--- config.mk ---
export PLATFORM = asap7
export DESIGN_NAME = rename_map_flat
export DESIGN_NICKNAME = d
export VERILOG_FILES = /design/src/rtl/rename_pkg.sv /design/src/rtl/rename_map_if.sv /design/src/rtl/free_list_ring.sv /design/src/rtl/rename_map.sv /design/src/flat_wrapper.sv
export SDC_FILE = /design/constraint.sdc
export NUM_CORES = 2
export LEC_CHECK = 0
export BUFFER_PORTS_ARGS = -buffer_cell BUFx2_ASAP7_75t_R
export CAP_MARGIN = 40
export CORE_ASPECT_RATIO = 1.5
export CORE_UTILIZATION = 55
export CORNER = BC
export CTS_BUF_LIST = BUFx8_ASAP7_75t_R
export DETAILED_ROUTE_END_ITERATION = 8
export GPL_TIMING_DRIVEN = 0
export PLACE_DENSITY = 0.85
export SYNTH_ARGS = -nofsm -noshare
export SYNTH_HDL_FRONTEND = slang
export SYNTH_SLANG_ARGS = --single-unit
--- constraint.sdc ---
# times in ps, capacitances in fF
create_clock -name clk -period 980 [get_ports clk]
set_clock_uncertainty 20 [all_clocks]
set_input_delay 196 -clock clk [delete_from_list [all_inputs] [get_ports clk]]
set_output_delay 196 -clock clk [all_outputs]
set_load 5 [all_outputs]
--- src/rtl/rename_pkg.sv ---
// -----------------------------------------------------------------------------
// rename_pkg
// Shared sizing, tag types and helpers for the rename stage.
//   NUM_AREG / NUM_PREG : architectural / physical register counts
//   AREG_WIDTH / PREG_WIDTH : index widths
//   FL_DEPTH            : free-list entries (need not be a power of two)
//   rename_out_t        : registered rename result handed to dispatch
// -----------------------------------------------------------------------------
package rename_pkg;

    localparam int NUM_AREG   = 32;
    localparam int NUM_PREG   = 64;
    localparam int AREG_WIDTH = $clog2(NUM_AREG);
    localparam int PREG_WIDTH = $clog2(NUM_PREG);
    localparam int FL_DEPTH   = NUM_PREG - NUM_AREG;
    localparam int FL_IDX_W   = (FL_DEPTH > 1) ? $clog2(FL_DEPTH) : 1;
    localparam int FL_CNT_W   = $clog2(FL_DEPTH + 1);

    typedef logic [AREG_WIDTH-1:0] areg_t;
    typedef logic [PREG_WIDTH-1:0] preg_t;
    typedef logic [FL_IDX_W-1:0]   fl_idx_t;
    typedef logic [FL_CNT_W-1:0]   fl_cnt_t;

    typedef struct packed {
        logic  valid;
        preg_t prd;
        preg_t old_prd;
        preg_t prs1;
        preg_t prs2;
        logic  rs1_ready;
        logic  rs2_ready;
    } rename_out_t;

    // Ring pointer increment; explicit wrap so FL_DEPTH need not be 2^n.
    function automatic fl_idx_t fl_inc(input fl_idx_t p);
        return (p == fl_idx_t'(FL_DEPTH - 1)) ? '0 : p + fl_idx_t'(1);
    endfunction

endpackage

--- src/rtl/rename_map_if.sv ---
// -----------------------------------------------------------------------------
// rename_map_if
// Bundles the decode, dispatch, writeback, commit and flush signals of the
// rename stage.
//   master : decode / FU / ROB side (drives requests, observes results)
//   slave  : rename_map
// -----------------------------------------------------------------------------
interface rename_map_if;
    import rename_pkg::*;

    // decode -> rename
    logic    ren_valid;
    logic    ren_ready;
    logic    ren_reg_write;
    areg_t   ren_rd;
    areg_t   ren_rs1;
    areg_t   ren_rs2;
    // rename -> dispatch
    logic    out_valid;
    preg_t   out_prd;
    preg_t   out_old_prd;
    preg_t   out_prs1;
    preg_t   out_prs2;
    logic    out_rs1_ready;
    logic    out_rs2_ready;
    // FU writeback
    logic    wb_valid;
    preg_t   wb_prd;
    // ROB commit / recovery
    logic    commit_valid;
    logic    commit_reg_write;
    areg_t   commit_rd;
    preg_t   commit_prd;
    preg_t   commit_old_prd;
    logic    flush;
    fl_cnt_t free_count;

    modport master (
        output ren_valid, ren_reg_write, ren_rd, ren_rs1, ren_rs2,
        output wb_valid, wb_prd,
        output commit_valid, commit_reg_write, commit_rd, commit_prd, commit_old_prd,
        output flush,
        input  ren_ready, out_valid, out_prd, out_old_prd, out_prs1, out_prs2,
        input  out_rs1_ready, out_rs2_ready, free_count
    );

    modport slave (
        input  ren_valid, ren_reg_write, ren_rd, ren_rs1, ren_rs2,
        input  wb_valid, wb_prd,
        input  commit_valid, commit_reg_write, commit_rd, commit_prd, commit_old_prd,
        input  flush,
        output ren_ready, out_valid, out_prd, out_old_prd, out_prs1, out_prs2,
        output out_rs1_ready, out_rs2_ready, free_count
    );

endinterface

--- src/rtl/free_list_ring.sv ---
// -----------------------------------------------------------------------------
// free_list_ring
// Circular free list of physical tags with a speculative head, a tail and a
// retire head. The retire head marks where head would be if every uncommitted
// rename were discarded, so recovery is a single pointer copy.
//   clk, rst        : clock, synchronous active-high reset
//   pop_i           : consume the tag at head
//   push_i          : append push_tag_i at tail
//   push_tag_i      : tag being released
//   commit_adv_i    : advance the retire head by one
//   recover_i       : head <= retire head, count <= FL_DEPTH
//   head_tag_o      : tag at head (next allocation)
//   count_o         : registered number of free entries
// -----------------------------------------------------------------------------
module free_list_ring
    import rename_pkg::*;
(
    input  logic    clk,
    input  logic    rst,
    input  logic    pop_i,
    input  logic    push_i,
    input  preg_t   push_tag_i,
    input  logic    commit_adv_i,
    input  logic    recover_i,
    output preg_t   head_tag_o,
    output fl_cnt_t count_o
);

    preg_t   fl_q [FL_DEPTH];
    preg_t   fl_d [FL_DEPTH];
    fl_idx_t head_q, head_d;
    fl_idx_t tail_q, tail_d;
    fl_idx_t rhead_q, rhead_d;
    fl_cnt_t count_q, count_d;

    always_comb begin
        fl_d    = fl_q;
        head_d  = head_q;
        tail_d  = tail_q;
        rhead_d = rhead_q;
        count_d = count_q;

        if (pop_i) begin
            head_d = fl_inc(head_q);
        end
        if (push_i) begin
            fl_d[tail_q] = push_tag_i;
            tail_d       = fl_inc(tail_q);
        end
        if (commit_adv_i) begin
            rhead_d = fl_inc(rhead_q);
        end

        unique case ({pop_i, push_i})
            2'b10:   count_d = count_q - fl_cnt_t'(1);
            2'b01:   count_d = count_q + fl_cnt_t'(1);
            default: count_d = count_q;
        endcase

        // Recovery uses the retire head including this cycle's commit, and
        // every entry between retire head and tail becomes free again.
        if (recover_i) begin
            head_d  = rhead_d;
            count_d = fl_cnt_t'(FL_DEPTH);
        end
    end

    always_ff @(posedge clk) begin
        if (rst) begin
            for (int k = 0; k < FL_DEPTH; k++) begin
                fl_q[k] <= preg_t'(NUM_AREG + k);
            end
            head_q  <= '0;
            tail_q  <= '0;
            rhead_q <= '0;
            count_q <= fl_cnt_t'(FL_DEPTH);
        end else begin
            fl_q    <= fl_d;
            head_q  <= head_d;
            tail_q  <= tail_d;
            rhead_q <= rhead_d;
            count_q <= count_d;
        end
    end

    assign head_tag_o = fl_q[head_q];
    assign count_o    = count_q;

endmodule

--- src/rtl/rename_map.sv ---
// -----------------------------------------------------------------------------
// rename_map
// Single-wide register rename stage between decode and dispatch. Keeps a
// speculative RAT, a retirement RAT and per-physical-register busy bits, and
// draws destination tags from free_list_ring. A flush restores RAT from RRAT
// and rewinds the free list in one cycle.
//   clk, rst : clock, synchronous active-high reset
//   rn       : rename_map_if slave (decode request, registered result,
//              writeback, commit, flush, free_count)
// -----------------------------------------------------------------------------
module rename_map
    import rename_pkg::*;
(
    input  logic         clk,
    input  logic         rst,
    rename_map_if.slave  rn
);

    preg_t             rat_q  [NUM_AREG];
    preg_t             rat_d  [NUM_AREG];
    preg_t             rrat_q [NUM_AREG];
    preg_t             rrat_d [NUM_AREG];
    logic [NUM_PREG-1:0] busy_q, busy_d;
    rename_out_t       out_q, out_d;

    preg_t   fl_head_tag;
    fl_cnt_t free_count;
    logic    ren_ready;
    logic    accept;
    logic    alloc;
    logic    commit_we;

    // Ready when not busy, or when the producer writes back this very cycle.
    // x0 is permanently p0 and always ready.
    function automatic logic src_ready(input areg_t rs, input preg_t tag,
                                       input logic [NUM_PREG-1:0] busy,
                                       input logic wb_v, input preg_t wb_tag);
        if (rs == '0) begin
            return 1'b1;
        end
        return !busy[tag] || (wb_v && (wb_tag == tag));
    endfunction

    assign ren_ready = !rn.flush && (free_count != '0);
    assign accept    = rn.ren_valid && ren_ready;
    assign alloc     = accept && rn.ren_reg_write && (rn.ren_rd != '0);
    assign commit_we = rn.commit_valid && rn.commit_reg_write && (rn.commit_rd != '0);

    free_list_ring u_free_list (
        .clk          (clk),
        .rst          (rst),
        .pop_i        (alloc),
        .push_i       (commit_we),
        .push_tag_i   (rn.commit_old_prd),
        .commit_adv_i (commit_we),
        .recover_i    (rn.flush),
        .head_tag_o   (fl_head_tag),
        .count_o      (free_count)
    );

    // Result register: sources read the RAT before this cycle's update, so
    // rs == rd returns the previous mapping.
    always_comb begin
        out_d = '0;
        if (accept) begin
            out_d.valid     = 1'b1;
            out_d.prs1      = (rn.ren_rs1 == '0) ? '0 : rat_q[rn.ren_rs1];
            out_d.prs2      = (rn.ren_rs2 == '0) ? '0 : rat_q[rn.ren_rs2];
            out_d.rs1_ready = src_ready(rn.ren_rs1, rat_q[rn.ren_rs1], busy_q,
                                        rn.wb_valid, rn.wb_prd);
            out_d.rs2_ready = src_ready(rn.ren_rs2, rat_q[rn.ren_rs2], busy_q,
                                        rn.wb_valid, rn.wb_prd);
            if (alloc) begin
                out_d.prd     = fl_head_tag;
                out_d.old_prd = rat_q[rn.ren_rd];
            end
        end
    end

    always_comb begin
        rat_d  = rat_q;
        rrat_d = rrat_q;
        busy_d = busy_q;

        if (rn.wb_valid) begin
            busy_d[rn.wb_prd] = 1'b0;
        end
        // Allocation is applied after writeback so it wins on a tag clash.
        if (alloc) begin
            rat_d[rn.ren_rd]   = fl_head_tag;
            busy_d[fl_head_tag] = 1'b1;
        end
        if (commit_we) begin
            rrat_d[rn.commit_rd] = rn.commit_prd;
        end
        // Recovery copies the RRAT including this cycle's commit.
        if (rn.flush) begin
            rat_d  = rrat_d;
            busy_d = '0;
        end
    end

    always_ff @(posedge clk) begin
        if (rst) begin
            for (int i = 0; i < NUM_AREG; i++) begin
                rat_q[i]  <= preg_t'(i);
                rrat_q[i] <= preg_t'(i);
            end
            busy_q <= '0;
            out_q  <= '0;
        end else begin
            rat_q  <= rat_d;
            rrat_q <= rrat_d;
            busy_q <= busy_d;
            out_q  <= out_d;
        end
    end

    assign rn.ren_ready     = ren_ready;
    assign rn.out_valid     = out_q.valid;
    assign rn.out_prd       = out_q.prd;
    assign rn.out_old_prd   = out_q.old_prd;
    assign rn.out_prs1      = out_q.prs1;
    assign rn.out_prs2      = out_q.prs2;
    assign rn.out_rs1_ready = out_q.rs1_ready;
    assign rn.out_rs2_ready = out_q.rs2_ready;
    assign rn.free_count    = free_count;

    // Releasing a tag into an already full free list means the ROB freed a
    // register it never allocated.
    a_commit_overflow: assert property (@(posedge clk) disable iff (rst)
        !(commit_we && (free_count == fl_cnt_t'(FL_DEPTH))));

endmodule

--- src/flat_wrapper.sv ---
// flat-port wrapper written by rule: the top's interface ports become plain ports
module rename_map_flat import rename_pkg::*;
  (clk, rst, rn_ren_valid, rn_ren_reg_write, rn_ren_rd, rn_ren_rs1, rn_ren_rs2, rn_wb_valid, rn_wb_prd, rn_commit_valid, rn_commit_reg_write, rn_commit_rd, rn_commit_prd, rn_commit_old_prd, rn_flush, rn_ren_ready, rn_out_valid, rn_out_prd, rn_out_old_prd, rn_out_prs1, rn_out_prs2, rn_out_rs1_ready, rn_out_rs2_ready, rn_free_count);
  rename_map_if rn_i ();
  input  logic clk;
  input  logic rst;
  input wire logic [$bits(rn_i.ren_valid)-1:0] rn_ren_valid;
  input wire logic [$bits(rn_i.ren_reg_write)-1:0] rn_ren_reg_write;
  input wire logic [$bits(rn_i.ren_rd)-1:0] rn_ren_rd;
  input wire logic [$bits(rn_i.ren_rs1)-1:0] rn_ren_rs1;
  input wire logic [$bits(rn_i.ren_rs2)-1:0] rn_ren_rs2;
  input wire logic [$bits(rn_i.wb_valid)-1:0] rn_wb_valid;
  input wire logic [$bits(rn_i.wb_prd)-1:0] rn_wb_prd;
  input wire logic [$bits(rn_i.commit_valid)-1:0] rn_commit_valid;
  input wire logic [$bits(rn_i.commit_reg_write)-1:0] rn_commit_reg_write;
  input wire logic [$bits(rn_i.commit_rd)-1:0] rn_commit_rd;
  input wire logic [$bits(rn_i.commit_prd)-1:0] rn_commit_prd;
  input wire logic [$bits(rn_i.commit_old_prd)-1:0] rn_commit_old_prd;
  input wire logic [$bits(rn_i.flush)-1:0] rn_flush;
  output wire logic [$bits(rn_i.ren_ready)-1:0] rn_ren_ready;
  output wire logic [$bits(rn_i.out_valid)-1:0] rn_out_valid;
  output wire logic [$bits(rn_i.out_prd)-1:0] rn_out_prd;
  output wire logic [$bits(rn_i.out_old_prd)-1:0] rn_out_old_prd;
  output wire logic [$bits(rn_i.out_prs1)-1:0] rn_out_prs1;
  output wire logic [$bits(rn_i.out_prs2)-1:0] rn_out_prs2;
  output wire logic [$bits(rn_i.out_rs1_ready)-1:0] rn_out_rs1_ready;
  output wire logic [$bits(rn_i.out_rs2_ready)-1:0] rn_out_rs2_ready;
  output wire logic [$bits(rn_i.free_count)-1:0] rn_free_count;
  assign rn_i.ren_valid = rn_ren_valid;
  assign rn_i.ren_reg_write = rn_ren_reg_write;
  assign rn_i.ren_rd = rn_ren_rd;
  assign rn_i.ren_rs1 = rn_ren_rs1;
  assign rn_i.ren_rs2 = rn_ren_rs2;
  assign rn_i.wb_valid = rn_wb_valid;
  assign rn_i.wb_prd = rn_wb_prd;
  assign rn_i.commit_valid = rn_commit_valid;
  assign rn_i.commit_reg_write = rn_commit_reg_write;
  assign rn_i.commit_rd = rn_commit_rd;
  assign rn_i.commit_prd = rn_commit_prd;
  assign rn_i.commit_old_prd = rn_commit_old_prd;
  assign rn_i.flush = rn_flush;
  assign rn_ren_ready = rn_i.ren_ready;
  assign rn_out_valid = rn_i.out_valid;
  assign rn_out_prd = rn_i.out_prd;
  assign rn_out_old_prd = rn_i.out_old_prd;
  assign rn_out_prs1 = rn_i.out_prs1;
  assign rn_out_prs2 = rn_i.out_prs2;
  assign rn_out_rs1_ready = rn_i.out_rs1_ready;
  assign rn_out_rs2_ready = rn_i.out_rs2_ready;
  assign rn_free_count = rn_i.free_count;
  rename_map u_core (.clk(clk), .rst(rst), .rn(rn_i));
endmodule
==> results.toml <==
[place]
hpwl_mm = 15.3
portBuffers = 59
place_congestion = 0.774

[die]
die_width_um = 28.3
core.rowCount = 145
initial_utilization_pct = 55.5
core_mm2 = 0.00103
die_h_um = 41.4
ios = 80
die_area_mm2 = 0.00117

[detailed_routing]
firstDrtPassIters = 6
antenna_left = 0
drtIter0Drc = 1723
routedWlPerCell_um = 3.77
wl_mm = 19.4
drc_errors = 0
via_count = 48517
route.m3.wl_mm = 9.43
routed.top_layer = "M7"
wl_m4_mm = 2.77
wl_m2_mm = 4.94
via_per_inst = 9.41

[timing]
slew_viol_final = 0
max_freq_mhz = 2090
rsz0062_at_grt = "false"
hold_viol = 0
finalCritPeriodShare_pct = 48.8
setup_tns_ps = 0
slew_headroom_pct = 71.8
tightest_slew_ps = 90.4
min_period_ps = 478
setup-violations-final = 0
hold_ws_ps = 25.9

[yosys]
yosysSeqAreaShare_pct = 35.0
syn_nets = 4652
ys_warn_count = 1
synth_cells = 4604
synth_ff_type = "DFFHQNx1"
synth_area_um2 = 569
ys_ff_latch = 682
syn_avg_cell_area_um2 = 0.124
synth_cell_types = 49
async_reset_ff_share_pct = 0

[clock_tree]
cts_buffer_depth = 3
cts-buffers-inserted = 75
post-cts-setup-buffer-count = 0
clkTransAtPathRegs_ps = 13
cts_hold_buf = 0
ctsHtreeMaxLevel = 3
cts_resized = 0
clock-sinks = 682
insertion_delay_ps = 78
cts_tree = "done"
cts_root_buf = "BUFx8"

[global_routing]
grt_pass1_wl_mm = 26.5
gr-total-overflow = 0
grt_pass1_vias = 41030
grt.total_usage_pct = 19.1
grt_max_degree = 13

[pwr]
leakagePower_nw = 397
max-vdd-ir-drop_mv = 2.02
powerDensity_mw_per_mm2 = 3950

[worst_hold_path]
min_path_type = "reg -> reg"

[setup_path]
worst-endpoint-arrival_ps = 262
required_ps = 764
worstSetupPathType = "in -> out"
endpoint_kind = "primary output"
worstPathMaxFanout = 10
start_kind = "input pin"

[finish]
drive_above_1_share_pct = 36.6
fin_nets = 4788
area_growth_pct = 5.84
antenna_cells = 0

[status]
status = "completed"

[run]
max_cap_viol_count = 0
-- cell usage after synthesis (3+ instances only) --
cell	number	share of area (%)
NAND2x1	671	10
BUFx12f	3	0.14
NOR3x1	3	0.085
OA22x2	13	0.33
AO211x2	3	0.12
OR3x1	155	2.4
OR2x2	181	2.8
AO33x2	15	0.38
NOR2x1	263	4.0
NAND3x1	5	0.14
OAI22x1	8	0.21
AOI211x1	16	0.49
OA211x2	494	10
AND2x2	198	3.0
OR4x1	28	0.50
AO32x1	33	0.68
AND3x1	143	2.2
XNOR2x2	23	0.65
AND4x1	15	0.27
AOI221x1	17	0.61
OR5x1	8	0.16
BUFx4f	3	0.062
BUFx6f	13	0.33
AO21x1	493	7.6
BUFx2	391	5.0
AO221x1	153	3.9
DFFHQNx1	682	35
AO22x1	21	0.48
INVx1	243	1.9
BUFx3	27	0.42
OAI21x1	20	0.41
OA21x2	185	3.3
AO222x2	24	0.74
AOI21x1	33	0.68
-- placed cells by master (no fill, tap or decap), types with 9 or more instances in the layout --
master,instances
AND2x2,198
AOI211x1,16
AO222x2,24
AO33x2,15
OR3x1,155
AND4x1,15
XNOR2x2,23
OA21x2,185
BUFx6f,13
OR2x2,181
AOI21x1,33
OAI21x1,20
BUFx8,93
BUFx3,27
INVx3,9
AO32x1,33
AND3x1,143
AO22x1,21
OR4x1,28
INVx1,264
BUFx2,450
DFFHQNx1,682
AO21x1,493
OA22x2,13
AOI221x1,17
OA211x2,494
NOR2x1,263
NAND2x1,671
AO221x1,153
-- registers in the layout, indices dropped and copies added, names as in the netlist, 5 cells and up --
| register | count |
|---|---|
| u_core.busy_q | 64 |
| u_core.u_free_list.head_q | 5 |
| u_core.rn.out_prs1 | 6 |
| u_core.rat_q | 192 |
| u_core.rn.out_old_prd | 6 |
| u_core.u_free_list.count_o | 6 |
| u_core.rrat_q | 186 |
| u_core.rn.out_prs2 | 6 |
| u_core.rn.out_prd | 6 |
| u_core.u_free_list.fl_q | 192 |
| u_core.u_free_list.tail_q | 5 |
| u_core.u_free_list.rhead_q | 5 |
-- metrics by stage --
| step | cells | util, % | setup WS [ps] | power, mW | instance area, um^2 |
|---|---|---|---|---|---|
| final | 5156 | 58.7 | 502 | 2.38 | 602 |
| after global routing | 5156 | 58.7 | 500 | 2.40 | 602 |
| after CTS | 5156 | 58.7 | 502 | 2.35 | 602 |
| after detailed placement | 5026 | 56.9 | 449 | 1.56 | 584 |
| after global placement | 5026 | 56.9 | 449 | 1.56 | 584 |
| after floorplan | 4604 | - | 497 | 1.46 | 569 |
-- power by group --
group | switching [mW] | total [mW] | internal [mW]
Sequential | 0.0224 | 1.09 | 1.07
Combinational | 0.273 | 0.451 | 0.178
Clock | 0.395 | 0.834 | 0.438
-- logic make-up after synthesis --
| group | Yosys count | share of synthesized area, % |
|---|---|---|
| AOI/OAI and AO/OA | 1535 | 30.3 |
| adders and majority gates | 2 | 0.0718 |
| buffers and inverters | 682 | 7.85 |
| xor gates and xnor gates | 25 | 0.705 |
| DFF | 682 | 35.0 |
| and+or+nand+nor | 1678 | 26.1 |
-- routing by layer --
metal / global-route usage (%) / vias up
M6: 0.0267 / 18
M1: - / 16497
M4: 4.35 / 1252
M2: 35.2 / 24981
M5: 13.2 / 38
M7: 0.657 / -
M3: 40.2 / 5731
-- critical path, cell delays in order --
cell and delay, ps:
BUFx2 22, NOR2x1 19, BUFx2 24
-- path summary, 6_finish.rpt --
check / from / to / slack (ps) / cells past startpoint
worst max-delay path: rn_flush / rn_ren_ready / 502 / 3
worst min-delay path: u_core.rrat_q[155] / u_core.rrat_q[155] / 26 / 2
worst max register to register: u_core.u_free_list.head_q[2] / u_core.busy_q[35] / 574 / 11
worst min register to register: u_core.rrat_q[155] / u_core.rrat_q[155] / 26 / 2
-- layout make-up --
type                            count  area, um^2
Buffer                            437        33.9
Clock buffer                       93        16.3
Clock inverter                     37        2.06
Fill cell                        5261         423
Inverter                          245        10.8
Multi-Input combinational cell   3240         325
Sequential cell                   682         199
Tap cell                          363        10.6
Timing Repair Buffer               59        4.30
Power figures use the tool's default switching activity.
